===== config.mk =====
export PLATFORM = ihp-sg13g2
export DESIGN_NAME = scan_response_unloader
export DESIGN_NICKNAME = d
export VERILOG_FILES = /design/src/rtl/scan_pkg.sv /design/src/rtl/scan_misr.sv /design/src/rtl/scan_response_unloader.sv
export SDC_FILE = /design/constraint.sdc
export NUM_CORES = 1
export LEC_CHECK = 0
export BUFFER_PORTS_ARGS = -buffer_cell sg13g2_buf_2
export CORE_UTILIZATION = 59
export CTS_CLUSTER_DIAMETER = 40
export DETAILED_ROUTE_END_ITERATION = 10
export PLACE_DENSITY = 0.86
export SYNTH_ARGS = -nofsm -noshare
export SYNTH_HDL_FRONTEND = slang
export SYNTH_SLANG_ARGS = --single-unit

===== constraint.sdc =====
create_clock -name CLOCK -period 2.5 [get_ports CLOCK]
set_input_delay 0.125 -clock CLOCK [delete_from_list [all_inputs] [get_ports CLOCK]]
set_output_delay 0.125 -clock CLOCK [all_outputs]
set_load 0.01 [all_outputs]

===== src/rtl/scan_pkg.sv =====
// rtl/scan_pkg.sv - shared scan-path types, MISR step function and default polynomials
package scan_pkg;

    typedef enum logic {
        ST_IDLE,
        ST_SHIFT
    } scan_state_t;

    localparam int MISR_MAX_WIDTH = 64;

    localparam logic [3:0]  MISR_POLY_4  = 4'hC;
    localparam logic [7:0]  MISR_POLY_8  = 8'hB8;
    localparam logic [15:0] MISR_POLY_16 = 16'hB400;
    localparam logic [31:0] MISR_POLY_32 = 32'h80200003;

    // Operates on a zero-extended signature so one function serves every width up to 64.
    function automatic logic [MISR_MAX_WIDTH-1:0] misr_step(
        input logic [MISR_MAX_WIDTH-1:0] sig,
        input logic                      b,
        input logic [MISR_MAX_WIDTH-1:0] poly
    );
        logic fb;
        fb = sig[0] ^ b;
        return (sig >> 1) ^ (fb ? poly : '0);
    endfunction

endpackage


===== src/rtl/scan_misr.sv =====
// rtl/scan_misr.sv - serial-input Galois MISR with enable and synchronous clear
module scan_misr
    import scan_pkg::*;
#(
    parameter int                WIDTH = 16,
    parameter logic [WIDTH-1:0]  POLY  = MISR_POLY_16
) (
    input  logic             CLOCK,
    input  logic             RESET_N,
    input  logic             EN,
    input  logic             CLEAR,
    input  logic             DIN,
    output logic [WIDTH-1:0] SIGNATURE
);

    logic [MISR_MAX_WIDTH-1:0] step_full;
    logic                      unused_step_hi;

    assign step_full      = misr_step(MISR_MAX_WIDTH'(SIGNATURE), DIN, MISR_MAX_WIDTH'(POLY));
    assign unused_step_hi = ^step_full;

    // Clear has priority so a coincident shifted bit is dropped rather than folded.
    always_ff @(posedge CLOCK or negedge RESET_N) begin
        if (!RESET_N) begin
            SIGNATURE <= '0;
        end else if (CLEAR) begin
            SIGNATURE <= '0;
        end else if (EN) begin
            SIGNATURE <= step_full[WIDTH-1:0];
        end
    end

endmodule


===== src/rtl/scan_response_unloader.sv =====
// rtl/scan_response_unloader.sv - serialises captured scan chain LSB-first and compacts it into a MISR
module scan_response_unloader
    import scan_pkg::*;
#(
    parameter int                    CHAIN_LEN  = 16,
    parameter int                    MISR_WIDTH = 16,
    parameter logic [MISR_WIDTH-1:0] MISR_POLY  = MISR_POLY_16,
    parameter int                    CNT_WIDTH  = 16
) (
    input  logic                  CLOCK,
    input  logic                  RESET_N,
    input  logic                  CAP_VALID,
    output logic                  CAP_READY,
    input  logic [CHAIN_LEN-1:0]  CAP_DATA,
    output logic                  SO,
    output logic                  SO_VALID,
    input  logic                  SO_READY,
    output logic                  SO_LAST,
    input  logic                  SIG_CLEAR,
    output logic [MISR_WIDTH-1:0] SIGNATURE,
    output logic [CNT_WIDTH-1:0]  PATTERN_COUNT,
    output logic                  BUSY
);

    localparam int            BW       = $clog2(CHAIN_LEN);
    localparam logic [BW-1:0] LAST_BIT = BW'(CHAIN_LEN - 1);

    scan_state_t          state, state_next;
    logic [CHAIN_LEN-1:0] shreg;
    logic [BW-1:0]        bitcnt;
    logic                 cap_fire;
    logic                 bit_fire;

    always_comb begin
        state_next = state;
        CAP_READY  = 1'b0;
        SO_VALID   = 1'b0;
        SO         = 1'b0;
        SO_LAST    = 1'b0;
        BUSY       = 1'b0;
        case (state)
            ST_IDLE: begin
                CAP_READY = 1'b1;
                if (CAP_VALID) state_next = ST_SHIFT;
            end
            ST_SHIFT: begin
                SO_VALID = 1'b1;
                BUSY     = 1'b1;
                SO       = shreg[0];
                SO_LAST  = (bitcnt == LAST_BIT);
                if (SO_READY && SO_LAST) state_next = ST_IDLE;
            end
            default: state_next = ST_IDLE;
        endcase
    end

    assign cap_fire = CAP_VALID & CAP_READY;
    assign bit_fire = SO_VALID & SO_READY;

    always_ff @(posedge CLOCK or negedge RESET_N) begin
        if (!RESET_N) begin
            state  <= ST_IDLE;
            shreg  <= '0;
            bitcnt <= '0;
        end else begin
            state <= state_next;
            if (cap_fire) begin
                shreg  <= CAP_DATA;
                bitcnt <= '0;
            end else if (bit_fire) begin
                shreg  <= {1'b0, shreg[CHAIN_LEN-1:1]};
                bitcnt <= bitcnt + BW'(1);
            end
        end
    end

    always_ff @(posedge CLOCK or negedge RESET_N) begin
        if (!RESET_N) begin
            PATTERN_COUNT <= '0;
        end else if (SIG_CLEAR) begin
            PATTERN_COUNT <= '0;
        end else if (bit_fire && SO_LAST) begin
            PATTERN_COUNT <= PATTERN_COUNT + CNT_WIDTH'(1);
        end
    end

    scan_misr #(
        .WIDTH (MISR_WIDTH),
        .POLY  (MISR_POLY)
    ) u_misr (
        .CLOCK     (CLOCK),
        .RESET_N   (RESET_N),
        .EN        (bit_fire),
        .CLEAR     (SIG_CLEAR),
        .DIN       (SO),
        .SIGNATURE (SIGNATURE)
    );

endmodule

==> metrics.csv, run 1 <==
stage;metric;value;unit
floorplanning;Initial Utilization;60.5;%
power_and_ir_drop;power density cells;376;nW/µm²
clocking;Clock Sinks;53;
logic_synthesis;Mapped Avg Cell Area;17.0;µm²
critical_path;Crit Path Category;flip-flop to flip-flop;
power_and_ir_drop;overall power;2.01;mW
sta;max-slew violation count;0;
logic_synthesis;Synth Register Bits;53;
status;status;complete, no violations;
sta;Fin Hold WS;0.0485;ns
global_routing;Overflow after GRT;0;
drt;via/cell ratio;5.87;
hold_path;Hold/Removal Path Class;primary input to flip-flop;
sta;Period minus WS final;1.34;ns
clocking;Clock Root Buffer;buf_4;
floorplanning;IO Pins;58;
drt;via count;2065;
power_and_ir_drop;Combinational Power Share;14.8;%
sta;Rel. slew slack;89.5;%
critical_path;Max FO, Critical Path;8;
logic_synthesis;register area share after synthesis;55.9;%
clocking;post-CTS sizing;0;
floorplanning;Die Span Y;124;µm
logic_synthesis;count of cell types in the netlist;26;
clocking;clock latency at the later pin of the worst-skew pair;0.23;ns
drt;Remaining DRCs;0;
critical_path;R2R setup slack;1.16;ns
placed_design;Setup WS pre-CTS;1.17;ns
critical_path;crit path to;PATTERN_COUNT[13];
floorplanning;Well Taps;0;
clocking;TritonCTS clock tree;done;
logic_synthesis;post-synthesis cell count;273;
global_routing;first-pass GRT wire length;13400;µm
finish;Final Cell Area;5340;µm²
global_routing;vias in the first global route;2197;
placed_design;DP HPWL;6400;µm
power_and_ir_drop;Reg power frac;69.8;%
finish;ANT cells;0;
critical_path;crit path from;state;
logic_synthesis;syn_nets;294;
drt;DRT iter0 DRCs;121;
clocking;Reg clk slew, reported paths;0.05;ns
floorplanning;Rows;23;
clocking;H-tree levels;3;
sta;endpoints failing setup;0;
critical_path;Setup crit start kind;flip-flop;
critical_path;worst reg2reg path depth;6;
power_and_ir_drop;switch share;19.9;%
placed_design;Port Buf Inserts;57;
finish;fin nets;372;
sta;RSZ-0062 raised after global routing;no;
sta;Setup WS post-layout;1.16;ns
global_routing;GRT Util Overall;7.53;%
global_routing;largest net degree at the start of global routing;9;
power_and_ir_drop;switching power;401;µW
sta;max-fanout violation count;0;
critical_path;Critical R2R Capture;PATTERN_COUNT[13];
floorplanning;Die W;124;µm
power_and_ir_drop;Peak supply drop;0.00418;V
finish;non-filler cells, final;352;
drt;Antenna Nets Post-Route;0;
floorplanning;Die ar.;15300;µm²
critical_path;reg2reg start;state;
sta;TNS Setup;0;ns
placed_design;Final Wtd Congestion;0.495;
floorplanning;Placeable Area;7680;µm²
job;maxcap violations;0;
logic_synthesis;Yosys Warn Count;1;
critical_path;arrival time worst endpoint;1.44;ns
clocking;clock tree buffer depth;2;
sta;Clock Skew;0.00715;ns
global_routing;antenna violations before repair;0;
sta;Peak Freq;744;MHz
clocking;cts hold-fix bufs;0;
critical_path;crit end category;flip-flop;
sta;Tightest Pin Transition;0.264;ns
logic_synthesis;cell area after synthesis;4650;µm²
placed_design;Placed Cells;340;
finish;share of layout cells above drive strength 1;19.0;%
sta;final hold vios;0;
drt;DRT Pass-1 Iters;4;
critical_path;CP required;2.60;ns
finish;final core utilization;69.6;%
drt;wire per inst;23.0;µm
clocking;Setup Buffers After CTS;0;
finish;commonest non-fill, non-tap cell in the layout;buf_2;
finish;P&R area growth vs syn;14.9;%
sta;period utilization;53.7;%
drt;Routed WL;8100;µm
power_and_ir_drop;Leak Pwr;172;nW
clocking;CTS Buf Count;9;
power_and_ir_drop;Int Pwr;1.61;mW
finish;most frequent cells in the layout;buf_2 (57), dfrbpq_1 (53), nand2_1 (46), a21oi_1 (34), buf_1 (28);
power_and_ir_drop;Clock power frac;15.4;%
placed_design;Post-Place Cell Area;5190;µm²
## cells by family after synthesis
group	Yosys count	share of synthesized area, %
buffers and inverters	25	4.57
XOR/XNOR	15	4.68
flip-flops	53	55.9
AO/OA/AOI/OAI	62	12.4
AND/OR/NAND/NOR	118	22.5
## state kept, by name, indices dropped and copies added, names as in the netlist
register and count:
state 1, PATTERN_COUNT 16, shreg 16, bitcnt 4, u_misr.SIGNATURE 16
## area by class of cell
cell class | instances | area (µm²)
inverters | 7 | 38.1
clock inverters | 3 | 16.3
clock buffers | 9 | 131
fillers | 368 | 2340
repair buffers | 85 | 720
multi-input cells | 195 | 1840
flip-flops and latches | 53 | 2600
## worst max-delay path, stage by stage (launching register included)
cell	delay (ns)
dfrbpq_1	0.23
buf_1	0.13
nand4_1	0.18
or3_1	0.27
buf_1	0.17
or3_1	0.17
a21oi_1	0.07
## layer usage
| layer | wire [µm] | vias to the layer above | track usage [%] |
|---|---|---|---|
| Metal3 | 3260 | 25 | 10.2 |
| Metal5 | 0 | - | 0 |
| Metal2 | 4740 | 916 | 21.4 |
| Metal1 | - | 1124 | - |
| Metal4 | 99 | 0 | 0 |
## Yosys cell counts
| master | count | area [µm²] |
|---|---|---|
| buf_1 | 13 | 94.3 |
| nor3_1 | 3 | 27.2 |
| nand4_1 | 10 | 109 |
| nor2_1 | 15 | 109 |
| inv_1 | 7 | 38.1 |
| a21oi_1 | 34 | 308 |
| buf_8 | 2 | 47.2 |
| nor4_2 | 1 | 21.8 |
| nand3_1 | 8 | 72.6 |
| buf_4 | 1 | 14.5 |
| and3_1 | 1 | 12.7 |
| nand2_1 | 46 | 334 |
| and2_1 | 18 | 163 |
| or3_1 | 8 | 102 |
| a21o_1 | 2 | 25.4 |
| o21ai_1 | 23 | 209 |
| xnor2_1 | 7 | 102 |
| dfrbpq_1 | 53 | 2600 |
| a22oi_1 | 3 | 32.5 |
| nand3b_1 | 3 | 38.1 |
| and4_1 | 2 | 29.0 |
| xor2_1 | 8 | 116 |
| nand2b_1 | 1 | 9.07 |
| nor2b_1 | 1 | 9.07 |
| nor4_1 | 1 | 10.9 |
| buf_2 | 2 | 18.1 |
## worst min path at each step
stage               cells after the start  slack [ns]                   end       from
finish                                  2        0.05   u_misr.SIGNATURE[9]  SIG_CLEAR
global route                            2        0.03   u_misr.SIGNATURE[9]  SIG_CLEAR
CTS                                     2        0.04   u_misr.SIGNATURE[9]  SIG_CLEAR
detailed placement                      2        0.28   u_misr.SIGNATURE[9]  SIG_CLEAR
global placement                        2        0.28  u_misr.SIGNATURE[11]  SIG_CLEAR
floorplan                               1        0.20                 state   SO_READY
## power groups by stage
stage / registers [mW] / logic (mW) / clock network, mW
detailed placement: 1.42 / 0.297 / 0
finish: 1.40 / 0.297 / 0.310
CTS: 1.40 / 0.300 / 0.322
global route: 1.41 / 0.335 / 0.350
floorplan: 1.41 / 0.195 / 0
global placement: 1.41 / 0.285 / 0
Power figures use the tool's default switching activity.
==> run 2, diff against run 1 <==
CORE_UTILIZATION = 55   (was 59)
PLACE_DENSITY = 0.81   (was 0.86)
clock period = 1.3 ns   (was 2.5 ns; I/O delays follow)
==> run 2 against run 1 <==
Net effect:
- cell area increased by 5.6%
- routed wire length increased by 5.7%
- sequential power rose by 92%
- register-to-register slack got worse by 1.0 ns
- hold slack worse by 0.034 ns
- global-route usage is 0.37 points higher
- total power grew 95%
- non-clock buffer count up 20
- fmax up 16%
- final cell count up 5.7%
- sequential cell count stayed put
- critical endpoint is now PATTERN_COUNT[7]
==> metrics.csv, run 2 (synthesis gave the netlist of run 1 again) <==
stage;metric;value;unit
power_and_ir_drop;switch share;20.3;%
critical_path;crit-path most repeated cell;or3_1;
power_and_ir_drop;Reg power frac;68.6;%
drt;Metal3 WL post-DR;3590;µm
placed_design;DP HPWL;6340;µm
clocking;H-tree levels;3;
finish;Final Cell Area;5640;µm²
global_routing;vias in the first global route;2276;
drt;wire per inst;23.0;µm
sta;Period minus WS final;1.16;ns
drt;wire length on Metal4;126;µm
critical_path;Setup crit start kind;flip-flop;
finish;non-filler cells, final;372;
clocking;Clock Sinks;53;
power_and_ir_drop;Clock power frac;15.5;%
critical_path;Max FO, Critical Path;8;
placed_design;Post-Place Cell Area;5270;µm²
placed_design;Port Buf Inserts;57;
critical_path;R2R setup slack;0.14;ns
sta;Fin Hold WS;0.0150;ns
sta;endpoints failing setup;0;
sta;Tightest Pin Transition;0.294;ns
placed_design;Placed Cells;346;
clocking;TritonCTS clock tree;done;
critical_path;CP delay by family, top;simple AND/OR/NAND/NOR gates;
hold_path;hold depth;3;
finish;fin nets;392;
clocking;Reg clk slew, reported paths;0.05;ns
global_routing;first-pass GRT wire length;14200;µm
drt;Routed WL;8570;µm
sta;Peak Freq;861;MHz
global_routing;largest net degree at the start of global routing;9;
critical_path;Crit. path cell count;5;
floorplanning;Die Span Y;127;µm
critical_path;Worst path max stage delay;0.23;ns
critical_path;CP max-delay cell;dfrbpq_1;
power_and_ir_drop;Peak supply drop;0.00436;V
drt;Remaining DRCs;0;
finish;final core utilization;71.2;%
clocking;Clock Root Buffer;buf_4;
drt;Metal2 WL;4850;µm
floorplanning;Die ar.;16100;µm²
drt;via/cell ratio;5.84;
sta;TNS Setup;0;ns
power_and_ir_drop;switching power;796;µW
floorplanning;Die W;127;µm
critical_path;worst reg2reg path depth;5;
clocking;Setup Buffers After CTS;0;
drt;Antenna Nets Post-Route;0;
floorplanning;Well Taps;0;
finish;most frequent cells in the layout;buf_2 (60), dfrbpq_1 (53), nand2_1 (46), a21oi_1 (34), buf_1 (29);
critical_path;worst-path cell chain;nand4_1 > or3_1 > buf_1 > or3_1 > a21oi_1;
floorplanning;Initial Utilization;58.6;%
status;status;complete, no violations;
power_and_ir_drop;Int Pwr;3.13;mW
critical_path;arrival time worst endpoint;1.27;ns
finish;commonest non-fill, non-tap cell in the layout;buf_2;
floorplanning;IO Pins;58;
global_routing;Overflow after GRT;0;
critical_path;crit end category;flip-flop;
critical_path;Crit Path Category;flip-flop to flip-flop;
critical_path;worst path buffer plus inverter count;1;
finish;ANT cells;0;
job;maxcap violations;0;
sta;max-fanout violation count;0;
finish;P&R area growth vs syn;21.4;%
sta;Rel. slew slack;88.3;%
power_and_ir_drop;Combinational Power Share;16.0;%
finish;Largest regs;PATTERN_COUNT (16), shreg (16), u_misr.SIGNATURE (16);
finish;Fillers;350;
sta;final hold vios;0;
placed_design;Final Wtd Congestion;0.497;
sta;RSZ-0062 raised after global routing;no;
drt;DRT Pass-1 Iters;4;
sta;Clock Skew;0.00528;ns
global_routing;GRT Util Overall;7.90;%
floorplanning;Rows;23;
drt;DRT iter0 DRCs;122;
critical_path;CP required;1.41;ns
clocking;clock latency at the later pin of the worst-skew pair;0.24;ns
power_and_ir_drop;power density cells;696;nW/µm²
hold_path;Hold/Removal Path Class;primary input to flip-flop;
global_routing;antenna violations before repair;0;
clocking;CTS Buf Count;9;
clocking;clock tree buffer depth;2;
sta;period utilization;89.3;%
sta;max-slew violation count;0;
floorplanning;Placeable Area;7930;µm²
power_and_ir_drop;Leak Pwr;180;nW
finish;share of layout cells above drive strength 1;19.4;%
drt;via count;2171;
[run 2: metal layers]
layer	share of wire [%]	vias up	GRT usage, %
Metal3	42	36	11.5
Metal4	1.5	0	0
Metal5	0	-	0
Metal2	57	970	21.3
Metal1	-	1165	-
[run 2: final cells by class]
cell class	instances	area (µm²)	share of cell area (%)
flip-flops and latches	53	2600	46.0
multi-input cells	195	1840	32.6
repair buffers	105	1020	18.1
clock buffers	9	131	2.32
inverters	7	38.1	0.675
clock inverters	3	16.3	0.289
[run 2: final timing paths]
path | start | end
min reg2reg | shreg[0] | shreg[0]
max in group asynchronous | RESET_N | shreg[11]
min | CAP_DATA[1] | shreg[1]
min in group asynchronous | RESET_N | u_misr.SIGNATURE[7]
max | PATTERN_COUNT[1] | PATTERN_COUNT[7]
max reg2reg | PATTERN_COUNT[1] | PATTERN_COUNT[7]
[run 2: timing repair]
item | 4_1_cts | 5_1_grt
resized for setup | 0 | 1
hold endpoints to repair | 15 | 0
setup endpoints to repair | 0 | 1
hold buffers | 14 | 0
[run 2: stage by stage]
step | setup WS, ns | total power [mW]
floorplan | 0.193 | 3.08
global placement | 0.180 | 3.29
detailed placement | 0.147 | 3.32
CTS | 0.137 | 3.93
global route | 0.0221 | 4.11
finish | 0.139 | 3.93
[run 2: power groups by stage]
stage / logic [mW] / clock network, mW / registers, mW
2_1_floorplan: 0.374 / 0 / 2.71
3_3_place_gp: 0.576 / 0 / 2.71
3_5_place_dp: 0.595 / 0 / 2.72
4_1_cts: 0.624 / 0.621 / 2.69
5_1_grt: 0.711 / 0.691 / 2.71
6_report: 0.626 / 0.608 / 2.69
[run 2: worst reg2reg max path: stages, from the launching register on]
cell and delay [ns]:
dfrbpq_1 0.23, nand4_1 0.21, or3_1 0.21, buf_1 0.15
or3_1 0.17, a21oi_1 0.07
